<file path="config.mk">
export PLATFORM = ihp-sg13g2
export DESIGN_NAME = mem_access_ctrl
export DESIGN_NICKNAME = d
export VERILOG_FILES = /design/src/rtl/mem_access_ctrl.sv
export SDC_FILE = /design/constraint.sdc
export NUM_CORES = 1
export LEC_CHECK = 0
export ABC_AREA = 1
export CORE_ASPECT_RATIO = 0.75
export CORE_MARGIN = 20
export CORE_UTILIZATION = 65
export DETAILED_ROUTE_END_ITERATION = 8
export DONT_BUFFER_PORTS = 1
export PLACE_DENSITY_LB_ADDON = 0.25
export SKIP_LAST_GASP = 1
export SYNTH_ARGS = -nofsm -noshare
export SYNTH_HDL_FRONTEND = slang
export SYNTH_SLANG_ARGS = --single-unit
</file>
<file path="constraint.sdc">
create_clock -name clk -period 4.9 [get_ports clk]
set_clock_uncertainty 0.15 [all_clocks]
set_input_delay 0.49 -clock clk [delete_from_list [all_inputs] [get_ports clk]]
set_output_delay 0.49 -clock clk [all_outputs]
set_load 0.01 [all_outputs]
</file>
<file path="src/rtl/mem_access_ctrl.sv">
// ============================================================================
// Module   : mem_access_ctrl
// Purpose  : Multi-beat memory access controller. Accepts one core request
//            for 1..2^BEAT_W consecutive bytes and sequences the bus beats.
//            Each beat has programmable wait states, a bus_rdy stretch and
//            optional 256-byte page-wrap address increment.
// Revision : 1.0 - initial release
// ============================================================================
`default_nettype none

module mem_access_ctrl #(
    parameter int AW     = 16,
    parameter int DW     = 8,
    parameter int BEAT_W = 2,
    parameter int WAIT_W = 4
) (
    input  logic                        clk,
    input  logic                        rst,
    input  logic                        req,
    input  logic                        we,
    input  logic                        src_pc,
    input  logic [AW-1:0]               pc,
    input  logic [AW-1:0]               addr,
    input  logic [BEAT_W-1:0]           len,
    input  logic [WAIT_W-1:0]           waits,
    input  logic                        page_wrap,
    input  logic [DW*(2**BEAT_W)-1:0]   wdata,
    output logic                        busy,
    output logic                        done,
    output logic [DW*(2**BEAT_W)-1:0]   rdata,
    output logic [AW-1:0]               bus_addr,
    output logic                        bus_we,
    output logic                        bus_oe,
    output logic [DW-1:0]               bus_dout,
    input  logic [DW-1:0]               bus_din,
    input  logic                        bus_rdy
);

    localparam int NBEATS = 2**BEAT_W;
    localparam int WDW    = DW*NBEATS;

    typedef enum logic {
        IDLE   = 1'b0,
        ACCESS = 1'b1
    } state_t;

    state_t             state_q,   state_d;
    logic [AW-1:0]      cur_addr_q, cur_addr_d;
    logic               we_l_q,    we_l_d;
    logic [BEAT_W-1:0]  len_l_q,   len_l_d;
    logic [WAIT_W-1:0]  waits_l_q, waits_l_d;
    logic               pw_l_q,    pw_l_d;
    logic [WDW-1:0]     wdata_l_q, wdata_l_d;
    logic [BEAT_W-1:0]  beat_q,    beat_d;
    logic [WAIT_W-1:0]  wcnt_q,    wcnt_d;
    logic [WDW-1:0]     rdata_q,   rdata_d;
    logic               done_q,    done_d;

    logic [AW-1:0]      addr_inc;

    // Next beat address: either full-width increment or wrap inside the 256-byte page.
    always_comb begin
        if (pw_l_q) begin
            addr_inc = {cur_addr_q[AW-1:8], cur_addr_q[7:0] + 8'd1};
        end else begin
            addr_inc = cur_addr_q + {{(AW-1){1'b0}}, 1'b1};
        end
    end

    // State and datapath registers; reset clears everything including a transaction in flight.
    always_ff @(posedge clk or posedge rst) begin
        if (rst) begin
            state_q    <= IDLE;
            cur_addr_q <= '0;
            we_l_q     <= 1'b0;
            len_l_q    <= '0;
            waits_l_q  <= '0;
            pw_l_q     <= 1'b0;
            wdata_l_q  <= '0;
            beat_q     <= '0;
            wcnt_q     <= '0;
            rdata_q    <= '0;
            done_q     <= 1'b0;
        end else begin
            state_q    <= state_d;
            cur_addr_q <= cur_addr_d;
            we_l_q     <= we_l_d;
            len_l_q    <= len_l_d;
            waits_l_q  <= waits_l_d;
            pw_l_q     <= pw_l_d;
            wdata_l_q  <= wdata_l_d;
            beat_q     <= beat_d;
            wcnt_q     <= wcnt_d;
            rdata_q    <= rdata_d;
            done_q     <= done_d;
        end
    end

    // Request acceptance, wait-state countdown and beat sequencing.
    always_comb begin
        state_d    = state_q;
        cur_addr_d = cur_addr_q;
        we_l_d     = we_l_q;
        len_l_d    = len_l_q;
        waits_l_d  = waits_l_q;
        pw_l_d     = pw_l_q;
        wdata_l_d  = wdata_l_q;
        beat_d     = beat_q;
        wcnt_d     = wcnt_q;
        rdata_d    = rdata_q;
        done_d     = 1'b0;

        case (state_q)
            IDLE: begin
                if (req) begin
                    state_d    = ACCESS;
                    cur_addr_d = src_pc ? pc : addr;
                    we_l_d     = we;
                    len_l_d    = len;
                    waits_l_d  = waits;
                    pw_l_d     = page_wrap;
                    wdata_l_d  = wdata;
                    beat_d     = '0;
                    wcnt_d     = waits;
                    // A read starts from a clean buffer so unused beats read back as zero.
                    if (!we) begin
                        rdata_d = '0;
                    end
                end
            end
            ACCESS: begin
                if (wcnt_q != '0) begin
                    wcnt_d = wcnt_q - {{(WAIT_W-1){1'b0}}, 1'b1};
                end else if (bus_rdy) begin
                    if (!we_l_q) begin
                        rdata_d[beat_q*DW +: DW] = bus_din;
                    end
                    if (beat_q == len_l_q) begin
                        state_d = IDLE;
                        done_d  = 1'b1;
                    end else begin
                        beat_d     = beat_q + {{(BEAT_W-1){1'b0}}, 1'b1};
                        cur_addr_d = addr_inc;
                        wcnt_d     = waits_l_q;
                    end
                end
            end
            default: begin
                state_d = IDLE;
            end
        endcase
    end

    // Outputs decode registers only; bus_addr/bus_dout naturally hold in IDLE.
    always_comb begin
        busy     = (state_q == ACCESS);
        bus_we   = (state_q == ACCESS) && we_l_q;
        bus_oe   = (state_q == ACCESS) && we_l_q;
        bus_addr = cur_addr_q;
        bus_dout = wdata_l_q[beat_q*DW +: DW];
        done     = done_q;
        rdata    = rdata_q;
    end

endmodule

`default_nettype wire

</file>
==> results of run 1 <==
==> power by group through the flow <==
stage / clock (W) / sequential (W) / combinational [W]
final: 0.000424 / 0.00175 / 0.000571
after global placement: 0 / 0.00176 / 0.000541
after CTS: 0.000430 / 0.00176 / 0.000572
after detailed placement: 0 / 0.00177 / 0.000567
after global routing: 0.000453 / 0.00179 / 0.000644
after floorplan: 0 / 0.00169 / 0.000456
==> through the flow <==
| stage | worst slack, ns | utilization | std cells | hold slack, ns | total power (W) |
|---|---|---|---|---|---|
| floorplan | 2.40 | - | 462 | 0.117 | 0.00215 |
| global placement | 2.77 | 0.706 | 475 | 0.132 | 0.00230 |
| detailed placement | 2.65 | 0.706 | 475 | 0.134 | 0.00234 |
| CTS | 2.89 | 0.740 | 492 | 0.0971 | 0.00276 |
| global route | 2.66 | 0.740 | 492 | 0.0859 | 0.00288 |
| finish | 2.88 | 0.740 | 492 | 0.107 | 0.00275 |
==> state kept, by name, summed over array words and instances (netlist names) <==
| name | cells |
|---|---|
| beat_q | 2 |
| bus_addr | 16 |
| busy | 1 |
| done | 1 |
| len_l_q | 2 |
| pw_l_q | 1 |
| rdata | 32 |
| waits_l_q | 4 |
| wcnt_q | 4 |
| wdata_l_q | 32 |
| we_l_q | 1 |
==> cell type report <==
| class | count | area, um^2 |
|---|---|---|
| inverters | 42 | 230 |
| clock buffers | 17 | 392 |
| multi-input cells | 302 | 3090 |
| fillers | 476 | 3050 |
| flip-flops and latches | 96 | 4700 |
| repair buffers | 35 | 254 |
==> cells in the mapped netlist (all sizes together) <==
cell type / instances
a21oi: 25
a221oi: 2
a22oi: 29
and2: 1
and3: 1
buf: 22
dfrbpq: 96
inv: 42
mux2: 44
nand2: 81
nand2b: 13
nand3: 9
nand3b: 1
nand4: 3
nor2: 29
nor3: 7
o21ai: 55
xnor2: 2
==> worst reg2reg max path: stages, from the launching register on <==
cell	delay [ns]
dfrbpq_1	0.24
inv_1	0.08
nor3_2	0.14
nand4_1	0.28
nor3_2	0.21
nand4_1	0.28
nor3_2	0.22
nand2_2	0.09
nand2_2	0.04
nand3_1	0.08
a21oi_2	0.08
==> path summary, 6_finish.rpt <==
path	slack, ns	start	to
worst max register to register	2.88	bus_addr[2]	bus_addr[15]
min in group asynchronous	0.21	rst	rdata[24]
worst min register to register	0.14	we_l_q	we_l_q
worst max-delay path	2.88	bus_addr[2]	bus_addr[15]
max in group asynchronous	3.37	rst	wdata_l_q[24]
worst min-delay path	0.11	bus_rdy	done
==> cell families (layout without fill, tap and decap cells) <==
kind of cell / count (synthesis) / after routing / synth area share
AOI/OAI and AO/OA: 111 / 111 / 0.132
muxes: 44 / 44 / 0.0976
buffers and inverters: 64 / 94 / 0.0477
xor gates and xnor gates: 2 / 2 / 0.00355
and+or+nand+nor: 145 / 145 / 0.144
DFF: 96 / 96 / 0.575
==> routing by layer <==
layer	part of all wire	GRT usage
Metal5	0	0
Metal3	0.48	0.164
Metal2	0.50	0.231
Metal4	0.023	0
==> impl_metrics.tcl, run 1 <==
set metrics [dict create \
    internal_power_w 0.00203 \
    grt_pass1_wl_um 25200 \
    cts_tree "built" \
    cts_hold_buf 0 \
    drv_fanout 1 \
    dr_wl_metal4_um 384 \
    gr-usage-all-layers 0.0970 \
    fmax_ghz 0.495 \
    remaining_drc_errors 0 \
    die_w_um 170 \
    crit_cells 10 \
    slowest_stage "nand4_1" \
    final_max_slew_viol_count 0 \
    synth_area_leader_cell "dfrbpq_1" \
    status "finished with violations" \
    post-cts-setup-buffers 0 \
    ys_seq_area_frac 0.575 \
    violations "fanout limit" \
    firstDrtPassIters 4 \
    clk_pin_slew_worst_paths_ns 0.04 \
    sw_frac_of_total 0.260 \
    period_share 0.412 \
    clock-root-buffer "buf_4" \
    ir_drop_v 0.00454 \
    clock_latency_ns 0.33 \
    crit_path_cell_trace "inv_1, nor3_2, nand4_1, nor3_2, nand4_1, nor3_2, nand2_2, nand2_2, nand3_1, a21oi_2" \
    antenna_cells 0 \
    placement.io_buffers 0 \
    drt-metal2-wl_um 8250 \
    drt-initial-drc-count 212 \
    viasPerCell 6.83 \
    end_kind "flip-flop" \
    leakage_nw 249 \
    antenna_found_initial 0 \
    criticalPathCategory "reg -> reg" \
    chipHeight_um 137 \
    grt_pass1_vias 3486 \
    pwr-share-clk 0.154 \
    synth_area_leaders "dfrbpq_1 (57%), mux2_1 (9.8%), nand2_1 (6.8%)" \
    finalSetupViolations 0 \
    totalWireLength_um 16600 \
    placed_area_um2 8280 \
    period_needed_ns 2.02 \
    crit_buf_inv 1 \
    grt_setup_unrepaired "no" \
    combPwrFrac 0.208 \
    antenna_left 0 \
    p_sw_w 0.000715 \
    clock_sinks 96 \
    worstPathMaxFanout 5 \
    max_slew_margin 0.827 \
    syn-num-nets 547 \
    place_hpwl_um 13500 \
    ios 145 \
    synth_cells 462 \
    tightest_slew_ns 0.434 \
    cts_buffers 17 \
    seq_power_share 0.638 \
    drv_cap 0 \
    area_growth_pct 5.94 \
    h-tree-depth 4 \
    design_area_um2 8670 \
    layout_commonest_cell "dfrbpq_1" \
    tns_ns 0 \
    layout_common_cells "dfrbpq_1 (96), nand2_1 (77), o21ai_1 (55)" \
    num_rows 24 \
    post_cts_resize_count 0 \
    synth.avg_cell_area_um2 17.7 \
    cpMostUsedCell "nor3_2" \
    cts_buffer_depth 2 \
    die-area_um2 23300 \
    grt_overflow_total 0 \
    ys_seq_elements 96 \
    drive_above_1_share 0.0610 \
    powerDensity_nw_per_um2 317 \
    routedWlPerCell_um 33.7 \
    initial_utilization 0.698 \
    required_ns 4.96 \
    critPathLaunchType "flip-flop" \
    min_path_cells 2 \
    taps 0 \
    crit_family "simple AND/OR/NAND/NOR gates" \
    crit_path_max_incr_delay_ns 0.28 \
    syn_area_um2 8180 \
    ys_warn_count 1 \
    hold_viol 0 \
    route.metal3.wl_um 7930 \
    vias 3360 \
    hp-class "in -> reg" \
    coreArea_um2 11700 \
    yosysUniqueCellTypes 23 \
    arrival_ns 2.08 \
    final_nets 579 \
    grt_max_degree 19 \
    reg2reg_depth 10 \
    finalWeightedCongestion 0.564 \
    synth_top_area_frac 0.575 \
]
Note: power is estimated with default switching activity, not from simulation.
==> run 2: changes to the inputs <==
--- a/config.mk
+++ b/config.mk
@@ -5,10 +5,10 @@
 export SDC_FILE = /design/constraint.sdc
 export NUM_CORES = 1
 export LEC_CHECK = 0
-export ABC_AREA = 1
+export ABC_AREA = 0
 export CORE_ASPECT_RATIO = 0.75
 export CORE_MARGIN = 20
-export CORE_UTILIZATION = 65
+export CORE_UTILIZATION = 56
 export DETAILED_ROUTE_END_ITERATION = 8
 export DONT_BUFFER_PORTS = 1
 export PLACE_DENSITY_LB_ADDON = 0.25
==> constraint.sdc (replaced) <==
create_clock -name clk -period 1.6 [get_ports clk]
set_clock_uncertainty 0.15 [all_clocks]
set_input_delay 0.16 -clock clk [delete_from_list [all_inputs] [get_ports clk]]
set_output_delay 0.16 -clock clk [all_outputs]
set_load 0.01 [all_outputs]
==> impl_metrics.tcl, run 2 <==
set metrics [dict create \
    status "finished with violations" \
    violations "fanout limit" \
    drt-metal2-wl_um 9870 \
    layout_common_cells "dfrbpq_1 (95), nand2_1 (73), dlygate4sd3_1 (71)" \
    drv_fanout 1 \
    cts_buffers 17 \
    synthFlopType "dfrbpq_1" \
    routedWlPerCell_um 33.5 \
    sw_frac_of_total 0.249 \
    required_ns 1.29 \
    synth_area_leaders "dfrbpq_1 (54%), mux2_1 (12%), o21ai_1 (6.9%)" \
    ys_seq_elements 96 \
    antenna_found_initial 0 \
    period_needed_ns 1.52 \
    max_slew_margin 0.889 \
    taps 0 \
    drive_above_1_share 0.101 \
    cts_buffer_depth 2 \
    arrival_ns 1.21 \
    criticalPathCategory "reg -> out" \
    die_w_um 184 \
    powerDensity_nw_per_um2 896 \
    synth_cells 448 \
    fillers 563 \
    area_growth_pct 24.4 \
    num_rows 27 \
    grt_overflow_total 0 \
    syn-num-nets 533 \
    firstDrtPassIters 4 \
    yosysUniqueCellTypes 33 \
    synth_common_cells "dfrbpq_1 (96), nand2_1 (73), o21ai_1 (66)" \
    end_kind "output port" \
    syn_area_um2 8720 \
    synth.most_common_cell "dfrbpq_1" \
    p_sw_w 0.00242 \
    fmax_ghz 0.659 \
    initial_utilization 0.595 \
    tightest_slew_ns 0.278 \
    ys_warn_count 1 \
    vias 3767 \
    pre_cts_ws_ns 0.0760 \
    final_max_slew_viol_count 0 \
    finalWeightedCongestion 0.573 \
    hold_viol 0 \
    drt-initial-drc-count 235 \
    die-area_um2 27300 \
    remaining_drc_errors 0 \
    route.metal3.wl_um 8800 \
    combPwrFrac 0.232 \
    synth.avg_cell_area_um2 19.5 \
    grt_max_degree 17 \
    pwr-share-clk 0.225 \
    layout_commonest_cell "dfrbpq_1" \
    ios 145 \
    dr_wl_metal4_um 566 \
    internal_power_w 0.00730 \
    cts_tree "built" \
    critPathLaunchType "flip-flop" \
    h-tree-depth 4 \
    ir_drop_v 0.0152 \
    antenna_cells 0 \
    gr-usage-all-layers 0.0960 \
    synth_area_leader_cell "dfrbpq_1" \
    period_share 0.948 \
    ys_seq_area_frac 0.539 \
    grt_setup_unrepaired "no" \
    grt_pass1_wl_um 29100 \
    clock-root-buffer "buf_8" \
    clk_pin_slew_worst_paths_ns 0.03 \
    clock_latency_ns 0.29 \
    viasPerCell 6.56 \
    antenna_left 0 \
    setup_ws_ns 0.0831 \
    hp-class "in -> reg" \
    totalWireLength_um 19200 \
    place_hpwl_um 14000 \
    placement.io_buffers 0 \
    leakage_nw 341 \
    tns_ns 0 \
    finalSetupViolations 0 \
    drv_cap 0 \
    worstPathMaxFanout 8 \
    chipHeight_um 148 \
    final_nets 661 \
    clock_sinks 96 \
    coreArea_um2 14600 \
    synth_top_area_frac 0.539 \
    seq_power_share 0.542 \
    grt_pass1_vias 3946 \
]
==> run 2: critical path, cell delays in order, from the launching register on <==
cell and delay [ns]:
dfrbpq_1 0.19, buf_1 0.17, buf_2 0.24, mux4_1 0.32
==> run 2: cells by family (layout without fill, tap and decap cells) <==
logic type,count (synthesis),after routing,share of synthesized area
AND/OR/NAND/NOR,139,139,0.138
flip-flops,96,96,0.539
multiplexers,66,66,0.156
XOR/XNOR,2,2,0.00333
AO/OA/AOI/OAI,102,102,0.111
buffers and inverters,43,169,0.0535
==> run 2: final cells by class <==
| class | instances | area (um^2) | area share |
|---|---|---|---|
| clock buffers | 17 | 749 | 0.0691 |
| inverters | 12 | 67.1 | 0.00619 |
| multi-input cells | 309 | 3550 | 0.328 |
| flip-flops and latches | 96 | 4700 | 0.434 |
| repair buffers | 140 | 1770 | 0.163 |
==> run 2: path summary, 6_finish.rpt <==
check / endpoint / start / slack, ns / cells past startpoint
setup / recovery: bus_dout[0] / beat_q[0] / 0.08 / 3
hold / removal: bus_addr[9] / pc[9] / 0.009 / 3
setup reg to reg: bus_addr[2] / wcnt_q[0] / 0.11 / 7
hold reg to reg: wdata_l_q[29] / wdata_l_q[29] / 0.17 / 1
max in group asynchronous: wdata_l_q[23] / rst / 0.84 / 3
min in group asynchronous: wdata_l_q[11] / rst / 0.07 / 2
==> run 2: power groups by stage <==
stage	clock network [W]	logic, W	registers, W
2_1_floorplan	0	0.00174	0.00509
3_3_place_gp	0	0.00200	0.00527
3_5_place_dp	0	0.00206	0.00530
4_1_cts	0.00221	0.00221	0.00528
5_1_grt	0.00230	0.00249	0.00537
6_report	0.00219	0.00226	0.00527
==> run 2: per-layer routing <==
metal | up-vias | part of all wire | global-route usage
Metal4 | 2 | 0.029 | 0.00469
Metal1 | 1910 | - | -
Metal2 | 1744 | 0.51 | 0.236
Metal3 | 111 | 0.46 | 0.154
Metal5 | - | 0.00010 | 0
==> run 2: repair_timing <==
action | in CTS | in global routing
endpoints found under the setup margin | 8 | 36
resized for setup | 2 | 7
hold buffers | 71 | 0
endpoints found under the hold margin | 91 | 0
setup buffers | 0 | 4
pin swaps | 0 | 1
==> run 2: per-stage QoR <==
step                      power, W  utilization  cells  hold WS (ns)  area, um^2
after floorplan            0.00683            -    448        0.0987        8720
after global placement     0.00727        0.606    481         0.105        8880
after detailed placement   0.00736        0.606    482         0.107        8880
after CTS                  0.00970        0.737    570       0.00293       10800
after global routing        0.0102        0.741    574        0.0214       10800
final                      0.00972        0.741    574       0.00896       10800
